==> src/rtl/riscv_cpu_pkg.sv <==
// Shared types for the RISC-V pipeline: widths, memory control, stage
// bundles and the memory-stage FSM state encoding.
package riscv_cpu_pkg;

  localparam int unsigned DATA_WIDTH     = 32;
  localparam int unsigned REG_ADDR_WIDTH = 5;
  localparam int unsigned BE_WIDTH       = DATA_WIDTH / 8;

  // Access size encoding carried in mem_ctl_t.mem_size
  typedef enum logic [1:0] {
    MEM_B = 2'b00,
    MEM_H = 2'b01,
    MEM_W = 2'b10
  } mem_size_e;

  typedef struct packed {
    logic      mem_req;
    logic      mem_we;
    mem_size_e mem_size;
    logic      mem_sign_ext;
  } mem_ctl_t;

  typedef struct packed {
    logic reg_write;
    logic mem_to_reg;
  } wb_ctl_t;

  typedef struct packed {
    logic [DATA_WIDTH-1:0]     pc;
    logic [DATA_WIDTH-1:0]     branch_addr;
    logic [DATA_WIDTH-1:0]     mem_wdata;
    logic [REG_ADDR_WIDTH-1:0] dest_reg;
    logic [DATA_WIDTH-1:0]     alu_result;
  } ex2mem_t;

  typedef struct packed {
    logic [DATA_WIDTH-1:0]     pc;
    logic [DATA_WIDTH-1:0]     alu_result;
    logic [DATA_WIDTH-1:0]     mem_rdata;
    logic [REG_ADDR_WIDTH-1:0] dest_reg;
  } mem2wb_t;

  typedef enum logic [1:0] {
    MS_IDLE = 2'b00,
    MS_REQ  = 2'b01,
    MS_WAIT = 2'b10
  } mem_state_e;

endpackage

==> src/rtl/mem_stage_lsu_align.sv <==
// lsu_align: combinational lane steering for the data-memory port.
//   Store side: byte enables and lane-replicated write data from size/offset.
//   Load side : extracts byte/half from the read word and sign/zero-extends.
// Ports:
//   i_st_size, i_st_off, i_st_we, i_st_wdata -> o_be, o_wdata
//   i_ld_size, i_ld_off, i_ld_sign, i_rdata  -> o_ld_data
module lsu_align
  import riscv_cpu_pkg::*;
(
  input  mem_size_e             i_st_size,
  input  logic [1:0]            i_st_off,
  input  logic                  i_st_we,
  input  logic [DATA_WIDTH-1:0] i_st_wdata,
  output logic [BE_WIDTH-1:0]   o_be,
  output logic [DATA_WIDTH-1:0] o_wdata,
  input  mem_size_e             i_ld_size,
  input  logic [1:0]            i_ld_off,
  input  logic                  i_ld_sign,
  input  logic [DATA_WIDTH-1:0] i_rdata,
  output logic [DATA_WIDTH-1:0] o_ld_data
);

  logic [7:0]  w_ld_byte;
  logic [15:0] w_ld_half;

  // Store lanes; halfwords ignore off[0], words ignore the offset entirely
  always_comb begin
    o_be    = 4'b1111;
    o_wdata = '0;
    if (i_st_we) begin
      case (i_st_size)
        MEM_B: begin
          o_be    = 4'(4'b0001 << i_st_off);
          o_wdata = {4{i_st_wdata[7:0]}};
        end
        MEM_H: begin
          o_be    = 4'(4'b0011 << {i_st_off[1], 1'b0});
          o_wdata = {2{i_st_wdata[15:0]}};
        end
        default: begin
          o_be    = 4'b1111;
          o_wdata = i_st_wdata;
        end
      endcase
    end
  end

  assign w_ld_byte = 8'(i_rdata >> {i_ld_off, 3'b000});
  assign w_ld_half = 16'(i_rdata >> {i_ld_off[1], 4'b0000});

  // Load extraction and extension
  always_comb begin
    o_ld_data = i_rdata;
    case (i_ld_size)
      MEM_B:   o_ld_data = {{24{i_ld_sign & w_ld_byte[7]}}, w_ld_byte};
      MEM_H:   o_ld_data = {{16{i_ld_sign & w_ld_half[15]}}, w_ld_half};
      default: o_ld_data = i_rdata;
    endcase
  end

endmodule

==> src/rtl/mem_stage.sv <==
// mem_stage: pipeline stage after execute. Runs at most one data-memory
// access over a req/gnt/rvalid port, aligns store/load data and registers
// the MEM->WB bundle. stall_o freezes upstream while an access is open.
// Ports:
//   clk_i, rst_ni (async, active low)
//   mem_ctl_i, wb_ctl_i, mem_pipeline_i : EX->MEM bundle and control
//   stall_o                             : freeze IF/ID/EX
//   data_req_o/gnt_i/addr_o/we_o/be_o/wdata_o/rvalid_i/rdata_i : memory port
//   wb_ctl_o, wb_pipeline_o             : registered MEM->WB bundle
//   misaligned_o                        : registered misaligned-access flag
// Build option: MEM_MISALIGN_CHECK_EN enables misaligned SH/SW detection;
// when undefined the low address bits are ignored and misaligned_o stays 0.
module mem_stage
  import riscv_cpu_pkg::*;
(
  input  logic                  clk_i,
  input  logic                  rst_ni,
  input  mem_ctl_t              mem_ctl_i,
  input  wb_ctl_t               wb_ctl_i,
  input  ex2mem_t               mem_pipeline_i,
  output logic                  stall_o,
  output logic                  data_req_o,
  input  logic                  data_gnt_i,
  output logic [DATA_WIDTH-1:0] data_addr_o,
  output logic                  data_we_o,
  output logic [BE_WIDTH-1:0]   data_be_o,
  output logic [DATA_WIDTH-1:0] data_wdata_o,
  input  logic                  data_rvalid_i,
  input  logic [DATA_WIDTH-1:0] data_rdata_i,
  output wb_ctl_t               wb_ctl_o,
  output mem2wb_t               wb_pipeline_o,
  output logic                  misaligned_o
);

  mem_state_e r_state;
  logic [1:0] r_off;
  mem_size_e  r_size;
  logic       r_sign;
  logic       r_we;
  wb_ctl_t    r_wb_ctl;
  mem2wb_t    r_wb_pipe;
  logic       r_misaligned;

  logic                  w_misaligned;
  logic                  w_issue;
  logic                  w_req;
  logic                  w_stall;
  logic                  w_ld_capture;
  logic [BE_WIDTH-1:0]   w_be;
  logic [DATA_WIDTH-1:0] w_wdata;
  logic [DATA_WIDTH-1:0] w_ld_data;
  logic [DATA_WIDTH-1:0] w_addr;
  logic                  w_unused_branch;

  assign w_addr = mem_pipeline_i.alu_result;

  // Branch target is not consumed in this stage
  assign w_unused_branch = ^mem_pipeline_i.branch_addr;

`ifdef MEM_MISALIGN_CHECK_EN
  assign w_misaligned = (r_state == MS_IDLE) & mem_ctl_i.mem_req &
                        (((mem_ctl_i.mem_size == MEM_H) & w_addr[0]) |
                         ((mem_ctl_i.mem_size == MEM_W) & (w_addr[1:0] != 2'b00)));
`else
  assign w_misaligned = 1'b0;
`endif

  // Request is driven combinationally from IDLE so an immediate grant costs no cycle
  assign w_issue = (r_state == MS_IDLE) & mem_ctl_i.mem_req & ~w_misaligned;
  assign w_req   = w_issue | (r_state == MS_REQ);

  // Stall covers the whole access except the cycle rvalid is sampled
  assign w_stall      = w_req | ((r_state == MS_WAIT) & ~data_rvalid_i);
  assign w_ld_capture = (r_state == MS_WAIT) & ~r_we;

  lsu_align u_lsu_align (
    .i_st_size  (mem_ctl_i.mem_size),
    .i_st_off   (w_addr[1:0]),
    .i_st_we    (mem_ctl_i.mem_we),
    .i_st_wdata (mem_pipeline_i.mem_wdata),
    .o_be       (w_be),
    .o_wdata    (w_wdata),
    .i_ld_size  (r_size),
    .i_ld_off   (r_off),
    .i_ld_sign  (r_sign),
    .i_rdata    (data_rdata_i),
    .o_ld_data  (w_ld_data)
  );

  // Memory port is quiet (all zero) whenever no request is presented
  assign data_req_o   = w_req;
  assign data_addr_o  = w_req ? {w_addr[DATA_WIDTH-1:2], 2'b00} : '0;
  assign data_we_o    = w_req & mem_ctl_i.mem_we;
  assign data_be_o    = w_req ? w_be : '0;
  assign data_wdata_o = w_req ? w_wdata : '0;
  assign stall_o      = w_stall;

  assign wb_ctl_o      = r_wb_ctl;
  assign wb_pipeline_o = r_wb_pipe;
  assign misaligned_o  = r_misaligned;

  // Access FSM, grant-time capture of load shaping, and WB registers
  always_ff @(posedge clk_i or negedge rst_ni) begin
    if (!rst_ni) begin
      r_state      <= MS_IDLE;
      r_off        <= 2'b00;
      r_size       <= MEM_B;
      r_sign       <= 1'b0;
      r_we         <= 1'b0;
      r_wb_ctl     <= '0;
      r_wb_pipe    <= '0;
      r_misaligned <= 1'b0;
    end else begin
      case (r_state)
        MS_IDLE: if (w_issue)       r_state <= data_gnt_i ? MS_WAIT : MS_REQ;
        MS_REQ:  if (data_gnt_i)    r_state <= MS_WAIT;
        MS_WAIT: if (data_rvalid_i) r_state <= MS_IDLE;
        default:                    r_state <= MS_IDLE;
      endcase

      if (w_req & data_gnt_i) begin
        r_off  <= w_addr[1:0];
        r_size <= mem_ctl_i.mem_size;
        r_sign <= mem_ctl_i.mem_sign_ext;
        r_we   <= mem_ctl_i.mem_we;
      end

      if (w_stall) begin
        r_wb_ctl     <= '0;
        r_wb_pipe    <= '0;
        r_misaligned <= 1'b0;
      end else begin
        r_wb_ctl.reg_write       <= wb_ctl_i.reg_write & ~w_misaligned;
        r_wb_ctl.mem_to_reg      <= wb_ctl_i.mem_to_reg;
        r_wb_pipe.pc             <= mem_pipeline_i.pc;
        r_wb_pipe.alu_result     <= mem_pipeline_i.alu_result;
        r_wb_pipe.dest_reg       <= mem_pipeline_i.dest_reg;
        r_wb_pipe.mem_rdata      <= w_ld_capture ? w_ld_data : '0;
        r_misaligned             <= w_misaligned;
      end
    end
  end

endmodule

==> config.mk <==
export PLATFORM = asap7
export DESIGN_NAME = mem_stage
export DESIGN_NICKNAME = d
export VERILOG_FILES = /design/src/rtl/riscv_cpu_pkg.sv /design/src/rtl/mem_stage_lsu_align.sv /design/src/rtl/mem_stage.sv
export SDC_FILE = /design/constraint.sdc
export NUM_CORES = 1
export LEC_CHECK = 0
export ABC_CLOCK_PERIOD_IN_PS = 450
export BUFFER_PORTS_ARGS = -buffer_cell BUFx2_ASAP7_75t_R
export CAP_MARGIN = 30
export CORE_ASPECT_RATIO = 0.75
export CORE_MARGIN = 1
export CORE_UTILIZATION = 45
export CORNER = WC
export CTS_BUF_LIST = BUFx8_ASAP7_75t_R
export DETAILED_ROUTE_END_ITERATION = 8
export HOLD_SLACK_MARGIN = 12.0
export PLACE_DENSITY = 0.79
export RECOVER_POWER = 50
export SLEW_MARGIN = 0
export SYNTH_ARGS = -nofsm -noshare
export SYNTH_HDL_FRONTEND = slang
export SYNTH_SLANG_ARGS = --single-unit
==> constraint.sdc <==
# times in ps, capacitances in fF
create_clock -name clk_i -period 450 [get_ports clk_i]
set_input_delay 90 -clock clk_i [delete_from_list [all_inputs] [get_ports clk_i]]
set_output_delay 90 -clock clk_i [all_outputs]
set_load 2 [all_outputs]
Word level (Yosys, flattened, before mapping)
Index checks and enable logic that the tools add are counted.

Output and inout bits: 175. Input port bits: 176. Memory bits (writable): 0. Logic and storage cells: 53. Memories: 0. ROM bits: 0. Bits in latches: 0. Flip-flop bits (word level): 111.

Reduce and logical (&&, ||, !) cells: 4. $mul: 0. Add/subtract/negate cells: 0. $lt $le $gt $ge: 0. Bitwise logic cells: 11. Shift operators: 4. Divide/modulo/power cells: 0. Multiplexer cells: 16. Eq/ne operators: 7.

Operators by type and width (count): $mux 32 (4); $pmux 32 s2 (2); $mux 101 (1); $shr 32x5->16 (1); $shr 32x5->8 (1); $mux 2 (5); $mux 4 (2); $pmux 4 s2 (1); $and 1x1->1 (7); $eq 2x1->1 const B (3); $logic_not 2->1 (3); $pmux 2 s3 (1); $ne 2x2->1 const B (2); $shl 1x2->4 const A (1); $shl 2x2->4 const A (1); $reduce_and 3->1 (1); $eq 2x2->1 const B (1); $ne 2x1->1 const B (1); $not 1->1 (2); $or 1x1->1 (2).

Depth between registers and ports, before layout
Depth in word-level cells: 5. Gate-level depth with buffers: 6. Depth with buffers taken out: 5.

Cells and area by module
A second synthesis with hierarchy kept.

Cells, all modules: 651. Area, all modules: 90.586 um2.

By module, submodules not included: mem_stage (sequential area each 42.078 um2, area an instance 70.246 um2, instances 1, cells an instance 446); lsu_align (sequential area each 0.000 um2, area an instance 20.339 um2, instances 1, cells an instance 205).

Least setup slack after synthesis
OpenSTA, ideal clock, no wires.

Path kind: input-to-output. Start point: input port mem_ctl_i[1] (netlist name). End point: output port data_wdata_o[25]. Stages on the path: 6. Setup slack: 65.3 ps. Data arrival time: 294.7 ps. Cells stage by stage: BUFx6f > AND2x2 > AO21x1 > OR2x2 > OA211x2 > BUFx3.

Longest elaborated chain between the ends: 4. Elaborated cells on any way between the ends: 5. Those cells by class: 1 x eq/ne; 3 x mux; 1 x reduce/logical.

RTL lines: start, declared (line mem_stage.sv:18) `input mem_ctl_t mem_ctl_i,`; $eq 2x1->1 / $logic_not 2->1 (equally long branches) (line mem_stage_lsu_align.sv:31) `case (i_st_size)`; $pmux 32 s2 (*) (line mem_stage_lsu_align.sv:31); $mux 32 (*) (line mem_stage_lsu_align.sv:30) `if (i_st_we) begin`; $mux 32 (*) (line mem_stage.sv:95) `assign data_wdata_o = w_req ? w_wdata : '0;`; end, declared (line mem_stage.sv:27) `output logic [DATA_WIDTH-1:0] data_wdata_o,`.

Mark *: on every way between the ends. The rest lies on a longest branch, timed or not.

Worst setup path in the final report
Start point: register r_state[0]. End point: output port data_wdata_o[30].

Longest elaborated chain between the ends: 4. Elaborated cells on any way between the ends: 5. Those cells by class: 1 x eq/ne; 1 x mux; 2 x bitwise; 1 x reduce/logical.

RTL lines: start, declared (line mem_stage.sv:35) `mem_state_e r_state;`; start signal, assigned (line mem_stage.sv:115) `MS_IDLE: if (w_issue) r_state <= data_gnt_i ? MS_WAIT : MS_REQ;`; $logic_not 2->1 (line mem_stage.sv:69) `assign w_issue = (r_state == MS_IDLE) & mem_ctl_i.mem_req & ~w_misaligned;`; $and 1x1->1 (line mem_stage.sv:69); $or 1x1->1 (*) (line mem_stage.sv:70) `assign w_req = w_issue | (r_state == MS_REQ);`; $mux 32 (*) (line mem_stage.sv:95).

Marks and branches as above.

==> metrics.log <==
INFO  metric relSlewSlack = 11.5%
INFO  metric detail_route.vias_per_cell = 6.47
INFO  metric tritoncts_clock_tree = built
INFO  metric startpoint_kind_of_the_worst_setup_timing_path = flop
INFO  metric yosys_most_used_dff = DFFASRHQNx1
INFO  metric dr_wl_cell = just over 2 um
INFO  metric crit_type = flop to output port
INFO  metric rsz0062_at_grt = yes
INFO  metric synth_area_leader_cell = DFFASRHQNx1
INFO  metric timing.critical_path.to_type = output port
INFO  metric final_core_utilization = 64.4%
INFO  metric dp_hpwl = 1820 um
INFO  metric holdBufCountCts = 0
INFO  metric drt-pass1-iter-count = 4
INFO  metric vdd_ir_drop_max = between 2000 and 3000 uV
INFO  metric cts-root-to-sink-buffers = 2
INFO  metric floorplan.initialDensity = 46.5%
INFO  metric drt_iter0_drc = 231
INFO  metric timing.final.hold_violations = 0
INFO  metric timing.critical_path.required = approximately 360 ps
INFO  metric total_of_flip_flops_plus_latches_after_synthesis = 111
INFO  metric finalCritPeriodShare = 105%
INFO  metric chipHeight = 13.9 um
INFO  metric grt_start_max_net_pins = 73
INFO  metric tightest_slew = 283 ps
INFO  metric finalNetCount = 1226
INFO  metric synth_area_leaders = DFFASRHQNx1 49%, AND3x1 10%, AND2x2 8.7%
INFO  metric synth_area = 85.6 um^2
INFO  metric post-route-worst-setup-slack = -22.9 ps
INFO  metric antenna_violating_nets_post_route = 0
INFO  metric path_clk_slew = between 30 and 40 ps
INFO  metric setup_viol = 67
INFO  metric synth-seq-area-share = 49.1%
INFO  metric synth-async-reset-ratio = 100%
INFO  metric routed-wl-m3 = 1000 um
INFO  metric totalNegativeSetupSlack = -999 ps
INFO  metric status = finished with violations
INFO  metric synthDominantCellAreaShare = 49.1%
INFO  metric worst-path-max-fanout = 5
INFO  metric grt.overflow.total = 0
INFO  metric synthesis_to_layout_area_growth = 38.7%
INFO  metric most_common_cell_after_layout_fill_and_taps_aside = BUFx2
INFO  metric shortest_clock_period_the_worst_path_allows_after_layout = 473 ps
INFO  metric cts_buffers = 9
INFO  metric drc_errors = 0
INFO  metric post_synth.cell_area_avg = 0.134 um^2
INFO  metric yosysWarnings = 1
INFO  metric global_route_wire_length_before_repair = roughly 3500 um
INFO  metric post_route_cells_drive_above_1_share = roughly 52%
INFO  metric design.die.area = 250 um^2
INFO  metric clock-root-buffer = BUFx8
INFO  metric clock-skew-final = 4.75 ps
INFO  metric antenna_cells = 0
INFO  metric tritoncts_sink_count = 111
INFO  metric leakagePower = 1340 nW
INFO  metric htree_num_levels = 3
INFO  metric post-place-ws = slightly above 6 ps
INFO  metric total_of_max_cap_violations = 0
INFO  metric first_global_vias = 6948
INFO  metric num_vias = 7383
INFO  metric rrSetupSlack = 54 ps
INFO  metric placementRows = 43
INFO  metric maxClockFrequency = about 2100 MHz
INFO  metric die_width = 17.9 um
INFO  metric core_area = 184 um^2
INFO  metric io_pins = 351
INFO  metric power-per-cell-area = around 5000 nW/um^2
INFO  metric hold_path_class = input port to flop
INFO  metric m2_length = 748 um
INFO  metric m4RoutedLength = 394 um
INFO  metric drt_wl_total = 2320 um
INFO  metric layout_common_cells = 296 x BUFx2, 115 x INVx1, 111 x DFFASRHQNx1, 111 x TIEHIx1, 99 x AND3x1
INFO  metric violated_checks = setup timing
INFO  metric portBuffers = roughly 320
INFO  metric worstPathArrival = 383 ps
INFO  metric synth_cells = 637
INFO  metric clk-insertion-delay-late = 79 ps
INFO  metric synth.lib_cells_used.distinct = 30
INFO  metric design_power_total = 598 uW
INFO  metric final_max_slew_viol_count = 0
INFO  metric grtUsageTotal = 11.0%
INFO  metric gpl.final_weighted_congestion = 0.598
## critical path: stages, from the launching register on
cell         delay (ps)
DFFASRHQNx1          95
INVx2                19
OAI21x1              29
INVx3                31
AND2x4               41
OA211x2              56
BUFx6f               30
## cell usage after synthesis (2+ instances only)
cell	count
DFFASRHQNx1	111
AND3x1	99
AO21x1	49
BUFx2	44
BUFx3	11
AND4x2	8
AND5x1	7
AND2x4	2
OAI21x1	2
INVx2	2
OA21x2	46
OR2x2	15
INVx1	115
AO222x2	2
AO31x2	7
AO32x1	6
AND2x2	85
OA211x2	11
NAND2x1	4
## through the flow
step,area (um^2),instances,hold slack [ps]
finish,119,1141,24.7
detailed placement,114,1119,108
global placement,114,1119,107
floorplan,90.5,749,61.8
global route,119,1141,21.9
CTS,119,1141,24.5
## kinds of logic (layout without fill, tap and decap cells)
kind of cell           after synthesis  in the layout  share of synthesized area (%)
and+or+nand+nor                    224            225                           23.7
buffers and inverters              174            479                           11.2
AOI/OAI and AO/OA                  126            126                           15.9
DFF                                111            111                           49.1
other                                2            114                          0.102
## cell type report
cell class | instances | area (um^2)
multi-input cells | 351 | 34.0
flip-flops and latches | 111 | 42.1
clock buffers | 9 | 1.57
clock inverters | 7 | 1.33
inverters | 117 | 5.18
fillers | 1041 | 65.6
tie cells | 114 | 4.99
repair buffers | 346 | 27.1
well taps | 86 | 2.51
## report_power, final
group / internal, mW / switching [mW]
Clock: 0.0626 / 0.0847
Sequential: 0.191 / 0.00882
Combinational: 0.121 / 0.129
## routing by layer
layer	vias up	global-route usage [%]
M1	2756	-
M2	3765	23.7
M3	665	19.6
M4	193	6.31
M5	4	5.05
M6	0	0
M7	-	0
## sequential cells by signal (all words and copies together) (netlist names)
| name | cells |
|---|---|
| wb_pipeline_o | 101 |
| wb_ctl_o | 2 |
| r_off | 2 |
| r_state | 2 |
| r_sign | 1 |
| r_size | 2 |
| r_we | 1 |
## what timing repair did
action,CTS,global route
resized for setup,65,2
setup buffers,4,0
pin swaps,17,5
gates cloned,2,0
endpoints found under the setup margin,68,68
## worst paths after layout
| check | from | endpoint | cells past startpoint |
|---|---|---|---|
| worst max-delay path | r_state[0]$_DFFE_PN0P_ | data_wdata_o[30] | 6 |
| worst min-delay path | mem_pipeline_i[33] | wb_pipeline_o[1]$_DFF_PN0_ | 2 |
| worst max register to register | r_size[1]$_DFFE_PN0P_ | wb_pipeline_o[12]$_DFF_PN0_ | 4 |
| worst min register to register | r_we$_DFFE_PN0P_ | r_we$_DFFE_PN0P_ | 2 |
| max in group asynchronous | rst_ni | wb_pipeline_o[22]$_DFF_PN0_ | 2 |
| min in group asynchronous | rst_ni | wb_pipeline_o[94]$_DFF_PN0_ | 1 |
(Power assumes the default switching activity.)
